<file path="config.mk">
export PLATFORM = asap7
export DESIGN_NAME = delay_line
export DESIGN_NICKNAME = d
export VERILOG_FILES = /design/src/rtl/vision_pkg.sv /design/src/rtl/delay_stage.sv /design/src/rtl/delay_line.sv
export SDC_FILE = /design/constraint.sdc
export NUM_CORES = 1
export LEC_CHECK = 0
export BUFFER_PORTS_ARGS = -buffer_cell BUFx2_ASAP7_75t_R
export CAP_MARGIN = 0
export CELL_PAD_IN_SITES_DETAIL_PLACEMENT = 0
export CELL_PAD_IN_SITES_GLOBAL_PLACEMENT = 1
export CORE_UTILIZATION = 50
export CORNER = TC
export CTS_CLUSTER_DIAMETER = 15
export DETAILED_ROUTE_END_ITERATION = 8
export GPL_ROUTABILITY_DRIVEN = 1
export PLACE_DENSITY_LB_ADDON = 0.3
export SYNTH_ARGS = -nofsm -noshare
export SYNTH_HDL_FRONTEND = slang
export SYNTH_SLANG_ARGS = --single-unit
</file>
<file path="constraint.sdc">
# times in ps, capacitances in fF
create_clock -name clk -period 350 [get_ports clk]
set_input_delay 52.5 -clock clk [delete_from_list [all_inputs] [get_ports clk]]
set_output_delay 52.5 -clock clk [all_outputs]
set_load 1 [all_outputs]
</file>
<file path="src/rtl/vision_pkg.sv">
// rtl/vision_pkg.sv - shared constants and helpers for the vision pipeline
//
// Purpose : common pixel/sideband widths and a constant-foldable clog2
//           used to size tap-select and counter ports.
// Ports   : none (package).
package vision_pkg;

  localparam int PIX_WIDTH  = 8;
  localparam int SB_SYNC_W  = 2;   // hsync, vsync
  localparam int SB_VALID_W = 1;
  localparam int SB_COORD_W = 12;  // per axis, x and y
  localparam int SB_WIDTH   = SB_SYNC_W + SB_VALID_W + 2 * SB_COORD_W;

  // Ceiling log2; returns 0 for value <= 1.
  function automatic int clog2(input int value);
    int r;
    int v;
    r = 0;
    v = value - 1;
    while (v > 0) begin
      r = r + 1;
      v = v >> 1;
    end
    return r;
  endfunction

endpackage

</file>
<file path="src/rtl/delay_stage.sv">
// rtl/delay_stage.sv - one enabled register stage with async reset and sync clear
//
// Purpose : single storage element of the delay line.
// Ports   : clk, rst_n (async, active-low), ce (advance), clr (sync clear,
//           wins over ce), d (sample in), q (registered sample out).
module delay_stage #(
  parameter int WIDTH = 8
) (
  input  logic             clk,
  input  logic             rst_n,
  input  logic             ce,
  input  logic             clr,
  input  logic [WIDTH-1:0] d,
  output logic [WIDTH-1:0] q
);

  logic [WIDTH-1:0] r_q;

  always_ff @(posedge clk or negedge rst_n) begin
    if (!rst_n) begin
      r_q <= '0;
    end else if (clr) begin
      r_q <= '0;
    end else if (ce) begin
      r_q <= d;
    end
  end

  assign q = r_q;

endmodule

</file>
<file path="src/rtl/delay_line.sv">
// rtl/delay_line.sv - clock-enabled multi-stage delay line with run-time tap select
//
// Purpose : aligns samples across paths of unequal latency; delay counted in
//           ce strobes, selectable per cycle, with a primed flag for the tap.
// Ports   : clk, rst_n (async, active-low), ce (advance), flush (sync clear),
//           delay_sel (delay minus one), d (sample in), q (selected tap),
//           primed (tap holds a real sample), fill (valid stages, saturating).
module delay_line
  import vision_pkg::*;
#(
  parameter  int WIDTH = PIX_WIDTH,
  parameter  int DEPTH = 4,
  localparam int SELW  = (clog2(DEPTH) > 1) ? clog2(DEPTH) : 1
) (
  input  logic             clk,
  input  logic             rst_n,
  input  logic             ce,
  input  logic             flush,
  input  logic [SELW-1:0]  delay_sel,
  input  logic [WIDTH-1:0] d,
  output logic [WIDTH-1:0] q,
  output logic             primed,
  output logic [SELW:0]    fill
);

  localparam logic [SELW:0]   FILL_MAX = (SELW + 1)'(DEPTH);
  localparam logic [SELW-1:0] MAX_TAP  = SELW'(DEPTH - 1);

  logic [WIDTH-1:0] w_stage [DEPTH];
  logic [SELW-1:0]  w_eff;
  logic [WIDTH-1:0] w_q;
  logic [SELW:0]    r_fill;

  // Stage 0 takes the input, every later stage takes its predecessor.
  for (genvar g = 0; g < DEPTH; g++) begin : g_stage
    if (g == 0) begin : g_first
      delay_stage #(.WIDTH(WIDTH)) u_stage (
        .clk   (clk),
        .rst_n (rst_n),
        .ce    (ce),
        .clr   (flush),
        .d     (d),
        .q     (w_stage[0])
      );
    end else begin : g_next
      delay_stage #(.WIDTH(WIDTH)) u_stage (
        .clk   (clk),
        .rst_n (rst_n),
        .ce    (ce),
        .clr   (flush),
        .d     (w_stage[g-1]),
        .q     (w_stage[g])
      );
    end
  end

  // Counts written stages; stops at DEPTH so primed never drops under steady ce.
  always_ff @(posedge clk or negedge rst_n) begin
    if (!rst_n) begin
      r_fill <= '0;
    end else if (flush) begin
      r_fill <= '0;
    end else if (ce && (r_fill != FILL_MAX)) begin
      r_fill <= r_fill + 1'b1;
    end
  end

  // Out-of-range selects (non power-of-two DEPTH) clamp to the deepest tap.
  assign w_eff = (delay_sel > MAX_TAP) ? MAX_TAP : delay_sel;

  always_comb begin
    w_q = '0;
    for (int i = 0; i < DEPTH; i++) begin
      if (w_eff == SELW'(i)) begin
        w_q = w_stage[i];
      end
    end
  end

  assign q      = w_q;
  assign primed = (r_fill > {1'b0, w_eff});
  assign fill   = r_fill;

endmodule

</file>
Yosys cells after proc, flatten, opt, wreduce, memory -nomap -nowiden
Cells that the tools add are included.
Widths: inputs -> output; s select.
- flip-flop bits (word level): 35
- input port bits: 14
- output and inout port bits: 12
- logic and storage cells: 29
- add/subtract/negate cells: 1
- magnitude comparators: 1
- equality and inequality tests: 4
- multiplexer cells: 14
- reductions and logical operators: 4
- operators by type and width (operator ; number):
    $mux 8 ; 12
    $mux 3 ; 2
    $eq 2x2->1 const B ; 2
    $reduce_bool 2->1 ; 2
    $add 3x1->3 const B ; 1
    $gt 3x2->1 ; 1
    $ne 3x3->1 const B ; 1
    $eq 2x1->1 const B ; 1
    $logic_not 2->1 ; 1
    $logic_and 1x1->1 ; 1

Longest topological paths before layout
Gate-level depths: netlist of the first run.
- depth in word-level cells: 5
- depth in mapped cells: 5

By module
Synthesis of the first run repeated with hierarchy kept, for this count alone.
- cells, all modules: 254
- area total of the unflattened synthesis: 32.309 um^2
- modules (own cells, without submodules) (module ; times used ; cells an instance ; area each (um^2)):
    delay_stage ; 4 ; 43 ; 5.978
    delay_line ; 1 ; 82 ; 8.398

Worst setup path before layout of the first run
Ideal clock, no wire load.
- kind: input-to-output
- from: input port delay_sel[1]
- to: output port q[2]
- data arrival time: 156.9 ps
- required time: 297.5 ps
- path slack: 140.6 ps
- cell stages on the path: 5
- buffers on the path: 2
- cell sequence: BUFx6f > BUFx12f > NAND2x1 > OA211x2 > AO21x2
- longest elaborated chain between the ends: 5
- elaborated cells on any way between the ends: 8
- RTL lines (element ; RTL line ; text):
    start, declared ; delay_line.sv:19 ; input logic [SELW-1:0] delay_sel,
    $logic_not 2->1 ; delay_line.sv:74 ; if (w_eff == SELW'(i)) begin
    $mux 8 (3 in a row) ; delay_line.sv:74 ;
    $mux 8 * ; delay_line.sv:74 ;
    end, declared ; delay_line.sv:21 ; output logic [WIDTH-1:0] q,
Every way passes the cells marked *; elsewhere a longest branch is shown, timed or not.

Worst setup path in the final report of the first run
- from: input port delay_sel[1]
- to: output port q[3]
The elaborated chain is that of the path after synthesis.

==> results of run 1 <==
## worst paths after layout
| check | from | endpoint | slack [ps] |
|---|---|---|---|
| max reg2reg | fill[0] | fill[2] | 177 |
| min reg2reg | g_stage[3].g_next.u_stage.q[7] | g_stage[3].g_next.u_stage.q[7] | 79 |
| max in group asynchronous | rst_n | g_stage[2].g_next.u_stage.q[3] | 291 |
| min in group clk | flush | fill[2] | 25 |
| min | rst_n | g_stage[0].g_first.u_stage.q[6] | 24 |
| max | delay_sel[1] | q[3] | 68 |
## power groups by stage
stage / logic, mW / registers [mW] / clock network [mW]
2_1_floorplan: 0.0404 / 0.0959 / 0
3_5_place_dp: 0.0477 / 0.0968 / 0
4_1_cts: 0.0479 / 0.0942 / 0.0749
5_1_grt: 0.0508 / 0.0947 / 0.0777
3_3_place_gp: 0.0474 / 0.0969 / 0
6_report: 0.0477 / 0.0942 / 0.0742
## state kept, by name, indices dropped and copies added, names as in the netlist
register and flops:
fill 3, g_stage.g_next.u_stage.q 24, g_stage.g_first.u_stage.q 8
## layout make-up
type | count | area, um^2 | area share [%]
Sequential cell | 35 | 13.3 | 41.4
Tie cell | 35 | 1.53 | 4.77
Clock buffer | 8 | 0.787 | 2.45
Multi-Input combinational cell | 116 | 11.5 | 36.0
Timing Repair Buffer | 27 | 2.00 | 6.23
Tap cell | 54 | 1.57 | 4.91
Inverter | 30 | 1.37 | 4.27
## Yosys cell counts, drive strengths merged
master and count:
NAND2 41, OA211 41, DFFASRHQN 35, INV 30
AO21 18, BUF 15, NOR2 10, AND3 1
AND5 1, MAJ 1, OA21 1, OR2 1
OR3 1, TIEHI 1
## metal layers
metal,global-route usage [%],routed length (um),vias to the layer above
M7,0,0,-
M6,0,0,0
M5,2.37,14,0
M4,2.36,37,19
M3,12.5,216,87
M2,15.3,181,1029
M1,-,-,722
## logic make-up (layout without fill, tap and decap cells)
logic type | after synthesis | after routing | share of synthesized area, %
compound gates | 60 | 60 | 23.6
other cells | 1 | 35 | 0.157
buf+inv | 45 | 65 | 10.7
flops | 35 | 35 | 47.6
simple gates | 55 | 55 | 17.4
fa+ha+maj | 1 | 1 | 0.471
## through the flow
step / hold slack [ps] / total power, mW / util (%) / worst slack [ps] / cell area, um^2
finish: 23.8 / 0.216 / 59.5 / 68.2 / 32.1
global route: 21.7 / 0.223 / 59.5 / 60.6 / 32.1
CTS: 23.7 / 0.217 / 59.5 / 69.9 / 32.1
detailed placement: 80.1 / 0.145 / 58.0 / 70.3 / 31.3
global placement: 80.2 / 0.144 / 58.0 / 71.0 / 31.3
floorplan: 31.3 / 0.136 / - / 141 / 29.3
## critical path: stages
cell and delay, ps:
BUFx2 68, NAND2x1 16, OA211x2 40, AO21x2 26, BUFx2 19
==> reports/qor.log, run 1 <==
qor: run_status.outcome complete, no violations
qor: logic_synthesis.average_footprint_of_a_synthesized_cell 0.141 um^2
qor: routing.dr.first_iter.drc_count 44
qor: power.max-vdd-ir-drop 1.61 mV
qor: clocking.cts_repair_resize_count 0
qor: floorplan.dieHeight 9.46 um
qor: routing.route.vias.total 1,857
qor: floorplan.floorplan.io_pins 26
qor: power.power.share.clock 34.3%
qor: floorplan.die_x 9.46 um
qor: placement.buffer_ports.inserted 25
qor: clocking.deepest_level_of_the_cts_h_tree 2
qor: logic_synthesis.synth_seq_cells 35
qor: logic_synthesis.netlist-cell-type-count 21
qor: global_route.grt_remaining_overflow 0
qor: worst_hold_path.worst_min_path_class input pin to async pin
qor: timing.timing.final.hold_violations 0
qor: timing.tightest_slew 156 ps
qor: layout.layoutNonFillerInstCount 305
qor: logic_synthesis.synth.top_cells.by_area DFFASRHQNx1 (48%), OA211x2 (17%), NAND2x1 (13%)
qor: global_route.vias_in_the_first_global_route 1,673
qor: layout.most_frequent_cells_in_the_layout NAND2x1 (41), OA211x2 (41), DFFASRHQNx1 (35), TIEHIx1 (35), BUFx2 (31)
qor: logic_synthesis.syn-instance-count 197
qor: placement.numPlacedInstances 297
qor: power.power_switching_share 32.2%
qor: routing.drc 0
qor: timing.finalWorstPathRequiredPeriod 282 ps
qor: logic_synthesis.yosysTopAreaCell DFFASRHQNx1
qor: power.power_leakage 19.5 nW
qor: worst_setup_path.worst_r2r_path_depth 3
qor: layout.finish.net_count 264
qor: clocking.tritoncts built
qor: layout.n_fill_cell 313
qor: clocking.cts_hold_fix_bufs 0
qor: worst_setup_path.cp_data_required_time 298 ps
qor: floorplan.rows 27
qor: routing.ant_nets 0
qor: placement.place_hpwl 293 um
qor: routing.detail_route.wl_per_cell 1.47 um
qor: worst_setup_path.timing.critical_path.fanout_max 33
qor: clocking.cts_buffer_depth 2
qor: power.internal_power 147 uW
qor: clocking.root_buffer BUFx2
qor: timing.final.period_utilization 80.5%
qor: timing.grt_setup_unrepaired no
qor: global_route.grt_max_degree 36
qor: layout.synthToLayoutAreaGrowth 15.2%
qor: routing.via_density 6.09
qor: clocking.clock_latency 51 ps
qor: global_route.grt_total_usage 6.63%
qor: routing.wl 449 um
qor: timing.clock_skew 4.32 ps
qor: timing.fmax 3550 MHz
qor: routing.drtPass1Iterations 3
qor: power.powerDensity 6740 mW/mm^2
qor: flow_run.max_cap_viols 0
qor: layout.drive_above_1_share 35.5%
qor: floorplan.floorplan.initialDensity 51.6%
qor: logic_synthesis.synth.cell_area 27.8 um^2
qor: floorplan.die-area 89.5 um^2
qor: logic_synthesis.synth-warning-count 1
qor: power.p_comb_share 22.1%
qor: clocking.cts.reportedPaths.clkPinSlew 31 ps
qor: clocking.post_cts.repair.setup_buffers 0
qor: layout.antenna_cells 0
qor: clocking.numCtsBuffers 5
qor: worst_setup_path.crit_arrival 229 ps
qor: clocking.clock-sinks 35
qor: timing.report.final.slew_viol_count 0
qor: power.share_seq_of_total_power 43.6%
qor: power.power.net_switching 69.5 uW
qor: logic_synthesis.synth_seq_area_share 47.6%
qor: floorplan.core_area 53.9 um^2
qor: global_route.grt_first_pass_wirelength 751 um
qor: logic_synthesis.synth_top_area_share 47.6%
qor: timing.final.setup.tns 0 ps
qor: placement.gp_routability_congestion 0.549
qor: worst_setup_path.critPathKind input pin to output port
qor: worst_setup_path.setup.worst_path.start_class input pin
qor: timing.setup-violations-final 0
qor: worst_setup_path.critPathCaptureType output port
qor: timing.relSlewSlack 51.4%
No activity file was read; power rests on OpenSTA's default activity.
==> run 2: changes to the inputs <==
--- a/config.mk
+++ b/config.mk
@@ -9,7 +9,7 @@
 export CAP_MARGIN = 0
 export CELL_PAD_IN_SITES_DETAIL_PLACEMENT = 0
 export CELL_PAD_IN_SITES_GLOBAL_PLACEMENT = 1
-export CORE_UTILIZATION = 50
+export CORE_UTILIZATION = 47
 export CORNER = TC
 export CTS_CLUSTER_DIAMETER = 15
 export DETAILED_ROUTE_END_ITERATION = 8
==> constraint.sdc (replaced) <==
# times in ps, capacitances in fF
create_clock -name clk -period 280 [get_ports clk]
set_input_delay 42 -clock clk [delete_from_list [all_inputs] [get_ports clk]]
set_output_delay 42 -clock clk [all_outputs]
set_load 1 [all_outputs]
==> run 2 against run 1 <==
  * Sequential power up 25%
  * Sequential share of layout area down 0.45 points
  * Critical path depth down 1
  * Clock skew down 0.21 ps
  * Via count up 1.8%
  * Count of clock-buffer cells in the layout unchanged
  * Final cell count up 1.3%
  * Utilization down 3.5 points
  * Design area up 1.1%
  * Critical path type is now register to output port
  * Critical endpoint is now primed
==> reports/qor.log, run 2 (same netlist as run 1, synthesis figures left out) <==
qor: worst_hold_path.worst_min_path_class input pin to async pin [unchanged]
qor: routing.via_density 6.12 [was 6.09]
qor: global_route.grt_max_degree 36 [unchanged]
qor: global_route.vias_in_the_first_global_route 1,707 [was 1,673]
qor: clocking.root_buffer BUFx2 [unchanged]
qor: floorplan.die-area 94.0 um^2 [was 89.5 um^2]
qor: worst_setup_path.crit_path_max_incr_delay 80 ps [was 68 ps]
qor: floorplan.die_x 9.70 um [was 9.46 um]
qor: floorplan.floorplan.io_pins 26 [unchanged]
qor: global_route.grt_first_pass_wirelength 754 um [was 751 um]
qor: worst_setup_path.cp_data_required_time 238 ps [was 298 ps]
qor: timing.fmax 3750 MHz
qor: timing.finalWorstPathRequiredPeriod 266 ps
qor: clocking.post_cts.repair.setup_buffers 0 [unchanged]
qor: clocking.tritoncts built [unchanged]
qor: clocking.numCtsBuffers 5 [unchanged]
qor: timing.final.setup.tns 0 ps [unchanged]
qor: worst_setup_path.timing.critical_path.fanout_max 5 [was 33]
qor: layout.area_taken_by_multi_input_logic_gates 11.5 um^2 [unchanged]
qor: placement.buffer_ports.inserted 25 [unchanged]
qor: worst_setup_path.crit_arrival 224 ps [was 229 ps]
qor: routing.wl 454 um [was 449 um]
qor: global_route.grt_total_usage 6.15% [was 6.63%]
qor: floorplan.floorplan.initialDensity 48.0% [was 51.6%]
qor: timing.tightest_slew 154 ps [was 156 ps]
qor: floorplan.core_area 58.0 um^2 [was 53.9 um^2]
qor: worst_setup_path.critPathCaptureType output port [unchanged]
qor: worst_setup_path.critPathKind register to output port [was input pin to output port]
qor: clocking.cts_hold_fix_bufs 0 [unchanged]
qor: layout.largest_register_ff_count 24 [unchanged]
qor: routing.route.layer.m2.wl 188 um [was 181 um]
qor: layout.antenna_cells 0 [unchanged]
qor: worst_setup_path.setup.worst_path.start_class register [was input pin]
qor: floorplan.rows 28 [was 27]
qor: worst_setup_path.cp_cell_sequence OR2x2, MAJx2, NAND2x1, BUFx2 [was BUFx2, NAND2x1, OA211x2, AO21x2, BUFx2]
qor: routing.ant_nets 0 [unchanged]
qor: routing.wl_m4 31 um [was 37 um]
qor: layout.most_frequent_cells_in_the_layout NAND2x1 (41), OA211x2 (41), DFFASRHQNx1 (35), TIEHIx1 (35), BUFx2 (31) [unchanged]
qor: timing.report.final.slew_viol_count 0 [unchanged]
qor: layout.finish.net_count 266 [was 264]
qor: routing.detail_route.wl_per_cell 1.47 um [about the same]
qor: clocking.cts.reportedPaths.clkPinSlew 32 ps [was 31 ps]
qor: layout.fin_util 55.9% [was 59.5%]
qor: layout.final-seq-area 13.3 um^2 [unchanged]
qor: worst_setup_path.cp_slowest_cell DFFASRHQNx1 [was BUFx2]
qor: placement.place_hpwl 307 um [was 293 um]
qor: routing.drtPass1Iterations 3 [unchanged]
qor: timing.timing.final.hold_violations 0 [unchanged]
qor: flow_run.max_cap_viols 0 [unchanged]
qor: power.power_leakage 20.0 nW [was 19.5 nW]
qor: timing.setup-violations-final 0 [unchanged]
qor: timing.grt_setup_unrepaired no [unchanged]
qor: power.max-vdd-ir-drop 2.23 mV [was 1.61 mV]
qor: floorplan.dieHeight 9.70 um [was 9.46 um]
qor: layout.synthToLayoutAreaGrowth 16.4% [was 15.2%]
qor: layout.n_fill_cell 344 [was 313]
qor: timing.final.period_utilization 95.1%
qor: clocking.clock-sinks 35 [unchanged]
qor: placement.gp_routability_congestion 0.543 [was 0.549]
qor: global_route.grt_remaining_overflow 0 [unchanged]
qor: timing.clock_skew 4.11 ps [was 4.32 ps]
qor: clocking.deepest_level_of_the_cts_h_tree 2 [unchanged]
qor: run_status.outcome complete, no violations [unchanged]
qor: timing.relSlewSlack 51.9% [was 51.4%]
qor: routing.drc 0 [unchanged]
qor: clocking.clock_latency 51 ps [about the same]
qor: clocking.cts_repair_resize_count 0 [unchanged]
qor: routing.dr.first_iter.drc_count 59 [was 44]
qor: layout.drive_above_1_share 36.0% [was 35.5%]
qor: clocking.cts_buffer_depth 2 [unchanged]
qor: power.powerDensity 8350 mW/mm^2 [was 6740 mW/mm^2]
qor: routing.m3RoutedLength 218 um [was 216 um]
qor: routing.route.vias.total 1,890 [was 1,857]
-- run 2: changes by cell type in the layout (fill, tap and decap cells not counted) --
cell / before / now
BUFx6f: 0 / 2
-- run 2: final timing paths --
path	start	end	slack [ps]	cells past startpoint
worst max-delay path	fill[0]	primed	14	4
worst min-delay path	rst_n	g_stage[0].g_first.u_stage.q[5]	11	1
worst max register to register	fill[0]	fill[2]	105	3
worst min register to register	g_stage[3].g_next.u_stage.q[0]	g_stage[3].g_next.u_stage.q[0]	78	2
max in group asynchronous	rst_n	g_stage[0].g_first.u_stage.q[1]	230	1
min in group clk	flush	fill[2]	14	3
-- run 2: final cells by class --
type                       instances  share of cell area, %
sequential                        35                   40.9
multi-input combinational        116                   35.6
timing repair buffer              29                   7.06
tap                               56                   5.04
tie                               35                   4.72
inverter                          30                   4.23
clock buffer                       8                   2.43
-- run 2: power breakdown --
part           internal (mW)  switching (mW)  leakage, nW
clock                 0.0454          0.0466        0.887
combinational         0.0296          0.0311         13.6
sequential             0.109         0.00874         5.47
total                  0.184          0.0865         20.0
-- run 2: routing by layer --
layer  GRT usage, %  share of wire (%)  vias up
M3             11.9                 48       84
M4             2.36                6.8       20
M7                0                  0        -
M2             13.8                 41     1060
M6                0                  0        0
M5             2.15                3.3        0
M1                -                  -      726
-- run 2: worst max-delay path: cells and delay by family (launching register included) --
kind	cells	cell delay (ps)
DFF	1	80
and+or+nand+nor	2	42
adders and majority gates	1	29
buffers and inverters	1	22
-- run 2: metrics by stage --
stage | std cells | power (mW) | worst slack, ps | hold WS, ps | area [um^2]
CTS | 309 | 0.272 | 11.8 | 11.9 | 32.4
floorplan | 231 | 0.170 | 91.6 | 20.8 | 29.3
global route | 309 | 0.280 | 5.56 | 10.4 | 32.4
finish | 309 | 0.271 | 13.6 | 11.3 | 32.4
global placement | 301 | 0.182 | 33.7 | 73.4 | 31.6
detailed placement | 301 | 0.182 | 32.4 | 74.4 | 31.6
==> run 3: changes to the inputs <==
==> constraint.sdc (replaced) <==
# times in ps, capacitances in fF
create_clock -name clk -period 280 [get_ports clk]
set_input_delay 14 -clock clk [delete_from_list [all_inputs] [get_ports clk]]
set_output_delay 14 -clock clk [all_outputs]
set_load 1 [all_outputs]
==> run 3 against run 2 <==
  * The run now ends with negative hold slack unresolved
  * Flip-flop and latch count stayed put
  * Combinational power is 3% higher
  * Sequential power hardly changed
  * Wire length is 5.5% higher
  * Die area stayed put
  * Register-to-register slack worse by 6 ps
  * Clock skew is 0.22 ps higher
  * Final cell count is 3.2% higher
==> reports/qor.log, run 3 (same netlist as run 1, synthesis figures left out) <==
qor: clocking.cts_repair_resize_count 0 [unchanged]
qor: timing.clock_skew 4.33 ps [was 4.11 ps]
qor: layout.finish.net_count 276 [was 266]
qor: clocking.clock-sinks 35 [unchanged]
qor: layout.synthToLayoutAreaGrowth 18.3% [was 16.4%]
qor: layout.layout_commonest_cell BUFx2
qor: global_route.grt_remaining_overflow 0 [unchanged]
qor: floorplan.floorplan.io_pins 26 [unchanged]
qor: power.power_leakage 20.3 nW [was 20.0 nW]
qor: timing.relSlewSlack 49.3% [was 51.9%]
qor: run_status.violations_in_the_final_reports negative hold slack
qor: clocking.cts_buffer_depth 2 [unchanged]
qor: routing.dr.first_iter.drc_count 71 [was 59]
qor: routing.via_density 6.16 [was 6.12]
qor: routing.wl 479 um [was 454 um]
qor: routing.ant_nets 0 [unchanged]
qor: clocking.numCtsBuffers 5 [unchanged]
qor: clocking.tritoncts built [unchanged]
qor: layout.drive_above_1_share 38.4% [was 36.0%]
qor: floorplan.core_area 58.0 um^2 [unchanged]
qor: global_route.grt_total_usage 6.40% [was 6.15%]
qor: floorplan.die-area 94.0 um^2 [unchanged]
qor: clocking.deepest_level_of_the_cts_h_tree 2 [unchanged]
qor: routing.detail_route.wl_per_cell 1.50 um [was 1.47 um]
qor: clocking.cts.reportedPaths.clkPinSlew 33 ps [was 32 ps]
qor: power.p_total 269 uW [was 271 uW]
qor: layout.area_taken_by_multi_input_logic_gates 11.5 um^2 [unchanged]
qor: worst_setup_path.critPathCaptureType output port [unchanged]
qor: floorplan.dieHeight 9.70 um [unchanged]
qor: power.max-vdd-ir-drop 1.86 mV [was 2.23 mV]
qor: timing.finalWorstPathRequiredPeriod 241 ps [was 266 ps]
qor: global_route.grt_max_degree 36 [unchanged]
qor: layout.fin_area 32.9 um^2 [was 32.4 um^2]
qor: layout.final-seq-area 13.3 um^2 [unchanged]
qor: routing.route.layer.m2.wl 196 um [was 188 um]
qor: layout.largest_register_ff_count 24 [unchanged]
qor: routing.drc 0 [unchanged]
qor: placement.place_hpwl 306 um [was 307 um]
qor: placement.buffer_ports.inserted 25 [unchanged]
qor: routing.route.vias.total 1,965 [was 1,890]
qor: floorplan.floorplan.initialDensity 48.0% [unchanged]
qor: placement.gp_routability_congestion 0.533 [was 0.543]
qor: run_status.outcome finished, violations left [was complete, no violations]
qor: worst_setup_path.cp_data_required_time 266 ps [was 238 ps]
qor: timing.worst_slack 38.9 ps [was 13.6 ps]
qor: timing.timing.final.hold_violations 6 [was 0]
qor: worst_hold_path.worst_min_path_class input pin to async pin [unchanged]
qor: routing.wl_m4 30 um [was 31 um]
qor: timing.fmax 4150 MHz [was 3750 MHz]
qor: floorplan.rows 28 [unchanged]
qor: layout.most_frequent_cells_in_the_layout BUFx2 (44), NAND2x1 (41), OA211x2 (41), DFFASRHQNx1 (35), TIEHIx1 (35) [was NAND2x1 (41), OA211x2 (41), DFFASRHQNx1 (35), TIEHIx1 (35), BUFx2 (31)]
qor: timing.final.period_utilization 86.1% [was 95.1%]
qor: timing.fin_hold_ws -4.63 ps [was 11.3 ps]
qor: routing.drtPass1Iterations 4 [was 3]
qor: worst_setup_path.timing.critical_path.fanout_max 3 [was 5]
qor: worst_setup_path.critPathKind register to output port [unchanged]
qor: placement.dpl_cell_area 31.3 um^2 [was 31.6 um^2]
qor: routing.m3RoutedLength 239 um [was 218 um]
qor: power.powerDensity 8170 mW/mm^2 [was 8350 mW/mm^2]
qor: worst_setup_path.setup.worst_path.start_class register [unchanged]
qor: timing.tightest_slew 162 ps [was 154 ps]
qor: worst_setup_path.crit_arrival 227 ps [was 224 ps]
qor: timing.grt_setup_unrepaired no [unchanged]
qor: timing.setup-violations-final 0 [unchanged]
qor: clocking.root_buffer BUFx2 [unchanged]
qor: flow_run.max_cap_viols 0 [unchanged]
qor: placement.pre_cts_slack 74.3 ps [was 32.4 ps]
qor: global_route.grt_first_pass_wirelength 794 um [was 754 um]
qor: timing.report.final.slew_viol_count 0 [unchanged]
qor: layout.antenna_cells 0 [unchanged]
qor: timing.final.setup.tns 0 ps [unchanged]
qor: routing.routed.top_layer M5 [unchanged]
qor: layout.fin_util 56.8% [was 55.9%]
qor: floorplan.die_x 9.70 um [unchanged]
qor: global_route.vias_in_the_first_global_route 1,766 [was 1,707]
qor: layout.n_fill_cell 361 [was 344]
qor: clocking.clock_latency 52 ps [was 51 ps]
-- run 3: cell types whose count changed in the layout (fill, tap and decap cells not counted), sizes merged --
| cell | previous run | this run |
|---|---|---|
| BUF | 37 | 47 |
-- run 3: path summary, 6_finish.rpt --
kind | endpoint | start | slack, ps | cells past startpoint
worst max-delay path | q[0] | g_stage[2].g_next.u_stage.q[0] | 39 | 4
worst min-delay path | g_stage[2].g_next.u_stage.q[5] | rst_n | -5 | 2
worst max register to register | fill[2] | fill[0] | 99 | 3
worst min register to register | g_stage[3].g_next.u_stage.q[7] | g_stage[3].g_next.u_stage.q[7] | 79 | 2
max in group asynchronous | g_stage[1].g_next.u_stage.q[6] | rst_n | 242 | 2
min in group clk | g_stage[0].g_first.u_stage.q[0] | d[0] | 3 | 3
-- run 3: worst max-delay path, stage by stage, from the launching register on --
cell         delay, ps
DFFASRHQNx1         77
NAND2x1             12
OA211x2             40
AO21x2              26
BUFx2               19
-- run 3: through the flow --
step                cells  hold WS, ps
floorplan             231        -7.16
global placement      299         45.9
detailed placement    299         46.2
CTS                   318        0.242
global route          319        0.580
finish                319        -4.63
-- run 3: where the power goes --
group / switching (mW) / internal [mW] / leakage [nW]
clock network: 0.0489 / 0.0400 / 0.784
logic: 0.0318 / 0.0309 / 14.0
registers: 0.00853 / 0.109 / 5.47
total: 0.0892 / 0.180 / 20.3
-- run 3: layer usage --
metal | vias to the layer above | global-route usage [%]
M7 | - | 0
M5 | 0 | 2.15
M2 | 1110 | 14.4
M4 | 22 | 2.02
M1 | 746 | -
M6 | 0 | 0
M3 | 87 | 12.7
-- run 3: timing repair --
action,CTS,global route
hold buffers,11,1
setup buffers,0,0
setup endpoints to repair,0,0
endpoints found under the hold margin,44,1
-- run 3: layout make-up --
class / instances / area share (%)
inverter: 30 / 4.16
multi-input combinational: 116 / 35.1
sequential: 35 / 40.3
tie: 35 / 4.65
tap: 56 / 4.96
timing repair buffer: 39 / 8.72
clock buffer: 8 / 2.17
